**src/rtl/mmh_modmul_stage.sv**
```systemverilog
// MMH modular multiply stage: y_i = (m_i * k_i) mod P, one element per cycle, whole block out at once.
// Optional macro MMH_MUL_PIPE_EN registers the raw product ahead of the % P reduction.
module mmh_modmul_stage #(
  parameter int          GAMMA = 13,
  parameter int          K     = 16,
  parameter logic [63:0] P     = 64'h7F
) (
  input  logic               clk,
  input  logic               rst,
  input  logic               valid_in,
  output logic               in_ready,
  input  logic [GAMMA*K-1:0] msg_in,
  input  logic [GAMMA*K-1:0] key_in,
  output logic [GAMMA*K-1:0] prod_out,
  output logic               valid_out,
  output logic               busy
);

  localparam int                 IW   = (K > 1) ? $clog2(K) : 1;
  localparam logic [IW-1:0]      LAST = IW'(K - 1);
  localparam logic [2*GAMMA-1:0] P_W  = (2*GAMMA)'(P);

  typedef enum logic [1:0] {S_IDLE, S_MUL, S_DONE} state_t;

  state_t               r_state, w_next;
  logic [GAMMA*K-1:0]   r_msg, r_key, r_prod_out, w_slots_flat;
  logic [IW-1:0]        r_idx;
  logic                 r_valid_out;
  logic [GAMMA-1:0]     w_m, w_k, w_red;
  logic [2*GAMMA-1:0]   w_prod;
  logic                 w_wr_en, w_last_wr;
  logic [IW-1:0]        w_wr_idx;

  assign w_m    = r_msg[GAMMA*r_idx +: GAMMA];
  assign w_k    = r_key[GAMMA*r_idx +: GAMMA];
  assign w_prod = {{GAMMA{1'b0}}, w_m} * {{GAMMA{1'b0}}, w_k};

`ifdef MMH_MUL_PIPE_EN
  // Stage 1 holds the raw product; stage 2 reduces it and writes the slot it belongs to.
  logic [2*GAMMA-1:0] r_prod;
  logic [IW-1:0]      r_pidx;
  logic               r_pvld, r_drain;

  assign w_red     = GAMMA'(r_prod % P_W);
  assign w_wr_en   = (r_state == S_MUL) && r_pvld;
  assign w_wr_idx  = r_pidx;
  assign w_last_wr = r_pvld && (r_pidx == LAST);
`else
  assign w_red     = GAMMA'(w_prod % P_W);
  assign w_wr_en   = (r_state == S_MUL);
  assign w_wr_idx  = r_idx;
  assign w_last_wr = (r_idx == LAST);
`endif

  genvar gi;
  generate
    for (gi = 0; gi < K; gi++) begin : g_slot
      logic [GAMMA-1:0] r_slot;
      always_ff @(posedge clk or posedge rst) begin
        if (rst)
          r_slot <= '0;
        else if (w_wr_en && (w_wr_idx == IW'(gi)))
          r_slot <= w_red;
      end
      assign w_slots_flat[GAMMA*gi +: GAMMA] = r_slot;
    end
  endgenerate

  always_ff @(posedge clk or posedge rst) begin
    if (rst)
      r_state <= S_IDLE;
    else
      r_state <= w_next;
  end

  always_comb begin
    w_next = r_state;
    case (r_state)
      S_IDLE:  if (valid_in) w_next = S_MUL;
      S_MUL:   if (w_last_wr) w_next = S_DONE;
      S_DONE:  w_next = S_IDLE;
      default: w_next = S_IDLE;
    endcase
  end

  always_ff @(posedge clk or posedge rst) begin
    if (rst) begin
      r_msg       <= '0;
      r_key       <= '0;
      r_idx       <= '0;
      r_prod_out  <= '0;
      r_valid_out <= 1'b0;
`ifdef MMH_MUL_PIPE_EN
      r_prod      <= '0;
      r_pidx      <= '0;
      r_pvld      <= 1'b0;
      r_drain     <= 1'b0;
`endif
    end else begin
      r_valid_out <= 1'b0;
`ifdef MMH_MUL_PIPE_EN
      r_pvld      <= 1'b0;
`endif
      case (r_state)
        S_IDLE: begin
          if (valid_in) begin
            r_msg   <= msg_in;
            r_key   <= key_in;
            r_idx   <= '0;
`ifdef MMH_MUL_PIPE_EN
            r_drain <= 1'b0;
`endif
          end
        end
        S_MUL: begin
`ifdef MMH_MUL_PIPE_EN
          // After the last element is issued, idx parks at K-1 while the pipe drains.
          r_prod <= w_prod;
          r_pidx <= r_idx;
          r_pvld <= !r_drain;
          if (r_idx == LAST)
            r_drain <= 1'b1;
          else
            r_idx <= r_idx + 1'b1;
`else
          if (r_idx != LAST)
            r_idx <= r_idx + 1'b1;
`endif
        end
        S_DONE: begin
          r_prod_out  <= w_slots_flat;
          r_valid_out <= 1'b1;
        end
        default: ;
      endcase
    end
  end

  assign in_ready  = (r_state == S_IDLE);
  assign busy      = (r_state != S_IDLE);
  assign prod_out  = r_prod_out;
  assign valid_out = r_valid_out;

endmodule
```
**config.mk**
```make
export PLATFORM = ihp-sg13g2
export DESIGN_NAME = mmh_modmul_stage
export DESIGN_NICKNAME = d
export VERILOG_FILES = /design/src/rtl/mmh_modmul_stage.sv
export SDC_FILE = /design/constraint.sdc
export NUM_CORES = 2
export LEC_CHECK = 0
export BUFFER_PORTS_ARGS = -buffer_cell sg13g2_buf_4
export CAP_MARGIN = 20
export CORE_AREA = 20 20 448 451
export CTS_CLUSTER_DIAMETER = 60
export CTS_CLUSTER_SIZE = 7
export DETAILED_ROUTE_END_ITERATION = 6
export DIE_AREA = 0 0 468 471
export PLACE_DENSITY_LB_ADDON = 0.25
export SLEW_MARGIN = 5
export SYNTH_ARGS = -nofsm -noshare
export SYNTH_HDL_FRONTEND = slang
export SYNTH_SLANG_ARGS = --single-unit
```
**constraint.sdc**
```tcl
create_clock -name clk -period 18.8 [get_ports clk]
set_input_delay 1.88 -clock clk [delete_from_list [all_inputs] [get_ports clk]]
set_output_delay 1.88 -clock clk [all_outputs]
set_load 0.05 [all_outputs]
```
### Yosys cells after proc, flatten, opt, wreduce, memory -nomap -nowiden

Cells that the tools add are included.

| word-level totals | value |
|---|---|
| register bits | 839 |
| word-level logic and storage cells | 79 |
| output and inout port bits | 211 |
| input bits | 419 |

| operators by class | value |
|---|---|
| mux-type cells | 7 |
| divide/modulo/power cells | 1 |
| reductions and logical operators | 23 |
| add/subtract/negate cells | 1 |
| eq/ne operators | 21 |
| multipliers | 2 |
| shifts and indexed selects | 2 |

Operators by type and width:

| cell | number |
|---|---|
| indexed part select 208 x 9 -> 13 bit | 2 |
| equality test 4 bit (second input constant) | 8 |
| remainder unit 26 x 7 -> 26 bit (second input constant) | 1 |
| multiplier 13 x 13 -> 26 bit | 1 |
| equality test 4 x 3 -> 1 bit (second input constant) | 4 |
| logical AND 1 bit | 16 |
| equality test 4 x 2 -> 1 bit (second input constant) | 2 |
| multiplier 4 x 4 -> 8 bit (first input constant) | 1 |
| 2-to-1 mux 4 bit | 2 |
| case mux 4 bit (2 select lines) | 1 |
| adder 4 x 1 -> 4 bit (second input constant) | 1 |
| equality test 4 x 1 -> 1 bit (second input constant) | 1 |
| zero test 4 bit | 1 |
| 2-to-1 mux 2 bit | 2 |
| inequality test 2 x 1 -> 1 bit (second input constant) | 2 |
| inequality test 4 bit (second input constant) | 1 |
| case mux 2 bit (2 select lines) | 1 |
| AND reduction 2 bit | 2 |
| nonzero test 2 bit | 2 |
| AND reduction 3 bit | 1 |
| equality test 2 x 1 -> 1 bit (second input constant) | 1 |
| equality test 2 bit (second input constant) | 1 |
| zero test 2 bit | 1 |
| inequality test 2 bit (second input constant) | 1 |
| 2-to-1 mux 1 bit | 1 |

### Logic depth before layout (Yosys ltp)

| depth | value |
|---|---|
| depth after elaboration | 4 |
| gate-level depth with buffers | 114 |
| gate-level depth less buffers | 68 |

### Least setup slack after synthesis

Ideal clock, no wire load.

| timing path | value |
|---|---|
| path type | reg-to-reg |
| from | register r_idx[0] |
| to | register g_slot[10].r_slot[2] |
| period minus slack after synthesis | 12.080 ns |
| setup slack | 6.720 ns |
| stages on the path, launching flop included | 108 |
| arrival | 11.958 ns |
| path buffers | 39 |
| setup time | 0.122 ns |
| path through | dfrbpq_1 > buf_8 > buf_16 > buf_16 > mux4_1 > mux4_1 > buf_1 > and2_1 > buf_1 > o21ai_1 > and2_1 > buf_1 > nor3_1 > or4_1 > buf_2 > and4_1 > nor4_2 > xnor2_1 > (+72 left out) > mux2_1 > buf_4 > or3_1 > a21oi_2 > and3_1 > buf_4 > nand3_1 > buf_4 > a221oi_1 > buf_4 > o21ai_1 > a21oi_2 > a221oi_1 > or4_1 > xnor2_1 > buf_8 > buf_8 > mux2_1 |

| between the ends | value |
|---|---|
| longest elaborated chain between the ends | 4 |
| elaborated cells between the ends (all ways) | 7 |
| those cells by class | 2 x mul; 1 x div; 1 x eq/ne; 2 x shift; 1 x reduce/logical |

Ends and longest elaborated chain:

| what | line | text |
|---|---|---|
| start, declared | 27 | `logic [IW-1:0] r_idx;` |
| start signal, assigned | 127 | `r_idx <= r_idx + 1'b1;` |
| multiplier 4 x 4 -> 8 bit | 34, 35 |  |
| indexed part select 208 x 9 -> 13 bit, on equally long branches | 34, 35 |  |
| multiplier 13 x 13 -> 26 bit | 36 | `assign w_prod = {{GAMMA{1'b0}}, w_m} * {{GAMMA{1'b0}}, w_k};` |
| remainder unit 26 x 7 -> 26 bit | 49 | `assign w_red = GAMMA'(w_prod % P_W);` |
| end signal, assigned | 63 | `r_slot <= w_red;` |
| end, declared | 58 | `logic [GAMMA-1:0] r_slot;` |

Several ways; a longest one is shown, not always the timed one.
A chain may end at the register's enable or synchronous reset.

### Worst setup path in the final report

| timing path | value |
|---|---|
| from | register r_idx[0] |
| to | register g_slot[9].r_slot[2] |

| between the ends | value |
|---|---|
| longest elaborated chain between the ends | 4 |
| elaborated cells between the ends (all ways) | 7 |
| those cells by class | 2 x mul; 1 x div; 1 x eq/ne; 2 x shift; 1 x reduce/logical |

Ends and longest elaborated chain:

| what | line |
|---|---|
| multiplier 4 x 4 -> 8 bit | 34, 35 |
| indexed part select 208 x 9 -> 13 bit, on equally long branches | 34, 35 |
| multiplier 13 x 13 -> 26 bit | 36 |
| remainder unit 26 x 7 -> 26 bit | 49 |
| end signal, assigned | 63 |
| end, declared | 58 |

Several ways; a longest one is shown, not always the timed one.

==> results.cfg <==
[logic_synthesis]
yosysSeqAreaShare_pct = 38.8
ys_types = 45
ys.flop_type = dfrbpq_1
synth_warnings = 1
ys_top_cells_by_area = dfrbpq_1 39%, mux2_1 15%, mux4_1 5.0%, xnor2_1 3.9%, buf_1 3.0%
synth-compound-area-share_pct = 11.1
synth.most_common_cell = mux2_1
synth_mux_area_share_pct = 20.1
synth-simple-area-share_pct = 13.7
synth_comb_area_leader = multiplexers
synth_top_area_share_pct = 38.8
synth-xor-area-share_pct = 5.49
synthCells = 4595
synth_top_cell_by_area = dfrbpq_1
ys_ff_latch = 647
netlist_area_mm2 = 0.0817
syn_avg_cell_area_um2 = 17.8
synthTopCellsByCount = 679 x mux2_1, 647 x dfrbpq_1, 335 x buf_1, 278 x nand2_1, 232 x o21ai_1

[place]
io_buffers = 533
gp_congestion = 0.615
dp_hpwl_um = 156000

[setup_path]
critPathMaxStageDelay_ns = 0.50
worstSetupEndpointType = register
timing.critical_path.to = g_slot[9].r_slot[2]
critPathLaunch = r_idx[0]
cp_top_family = compound AO/OA/AOI/OAI gates
cp_slowest_cell = a221oi_1
crit_fanout = 8
cp.buffers_inverters = 8
reg2reg_to = g_slot[9].r_slot[2]
critPathKind = reg2reg
cp-start-kind = register
crit_cells = 75
reg2regPathDepth = 75
required_ns = 19.02
rr_startpoint = r_idx[0]
path_common_cell = a221oi_1
cp_data_arrival_time_ns = 16.52
ff2ff_setup_slack_ns = 2.49

[sta]
clock_skew_ns = 0.00923
fin_crit_ns = 16.31
grt_setup_unrepaired = no
setup_viol = 0
max_freq_ghz = 0.0613
slew_violations = 0
tightest_slew_ns = 0.971
drv_fanout = 1
hold_viol = 0
period_share_pct = 86.7
max_slew_margin_pct = 61.3
finalSetupTns_ns = 0

[die]
die_x_um = 468
core-area_mm2 = 0.183
io-pin-count = 630
start_util_pct = 44.7
die_h_um = 471
dieArea_mm2 = 0.220
tap_cells = 0
rows = 113

[routing]
wl_um = 187000
drc = 0
vias_per_cell = 6.94
postRouteAntennaNets = 0
first_pass_iters = 5
first_iter_violations = 2097
vias = 34700
avgRoutedWirePerCell_um = 37.5

[grt]
antenna_found_initial = 0
grt_pass1_wl_um = 274000
grt_pass1_vias = 36100
track_usage_pct = 10.6
gr-total-overflow = 0
grt_max_degree = 17

[outcome]
outcome = finished with violations
violations = max-fanout violations

[finish]
drive_gt1_share_pct = 14.6
syn_to_final_growth_pct = 9.53
final_util_pct = 49.0
fin_nets = 5405
n_antenna_cell = 0

[run]
drv_cap = 0

[cts]
cts-hold-fix-buffers = 0
tritoncts = built
cts_root_buffer = buf_16
postCtsResizedCells = 0
cts_setup_buffers = 0
cts_buffers = 111
clock_latency_ns = 0.34
htreeDepth = 4
cts_buffer_depth = 3
clk_pin_slew_ns = 0.02
cts.sinks = 647

[worst_hold_path]
min_path_type = reg2reg
min-delay-start = g_slot[8].r_slot[2]
-- state kept, by name, indices dropped and copies added (netlist names) --
name and flops:
prod_out 112, r_state 2, r_msg 208, r_key 208, valid_out 1, r_idx 4
g_slot.r_slot 112
-- through the flow --
step                area (um^2)  hold slack, ns  cells  setup slack (ns)
detailed placement        84400           0.305   4873              2.75
global route              89500           0.321   4991              1.07
CTS                       89500           0.309   4991              2.71
global placement          84400           0.304   4873              3.01
floorplan                 82400           0.299   4690              5.86
finish                    89500           0.312   4991              2.49
-- worst min-delay path by stage --
stage	slack, ns	cells past startpoint	end
5_1_grt	0.32	1	r_msg[62]
3_5_place_dp	0.30	1	prod_out[94]
3_3_place_gp	0.30	1	prod_out[94]
4_1_cts	0.31	1	prod_out[58]
2_1_floorplan	0.30	1	g_slot[15].r_slot[0]
6_report	0.31	1	prod_out[106]
-- layout make-up --
class                   count  area, um^2
fillers                 10100       93100
multi-input cells        3171       41200
flip-flops and latches    647       31700
repair buffers            892       10300
clock buffers             114        5150
tie cells                  96         697
inverters                  67         381
clock inverters             4        29.0
-- placed cells by master, fill, tap and decap left out, drive strengths merged --
master and count:
a21o 103, mux4 107, o21ai 232, a221oi 85, tielo 96, xnor2 221
and2 128, mux2 680, nand3 110, nor3 93, dfrbpq 647, xor2 88
buf 1006, nor2b 31, nand3b 14, inv 71, nand2b 60, or4 17
nor4 41, or3 33, a22oi 220, nand4 64, and3 44, nor2 196
and4 31, nand2 286, or2 73, a21oi 214
-- routing by layer --
layer | routed length (um) | global-route usage (%)
Metal5 | 125 | 0
Metal4 | 5140 | 0.139
Metal3 | 89000 | 18.2
Metal2 | 92700 | 24.6
-- logic make-up after synthesis --
logic type / count (synthesis)
other: 1
buffers and inverters: 776
AND/OR/NAND/NOR: 1221
XOR/XNOR: 309
multiplexers: 787
AO/OA/AOI/OAI: 854
flip-flops: 647
Power is not shown: default switching activity piles up to over one toggle a cycle in this logic, so the estimate is an artifact.
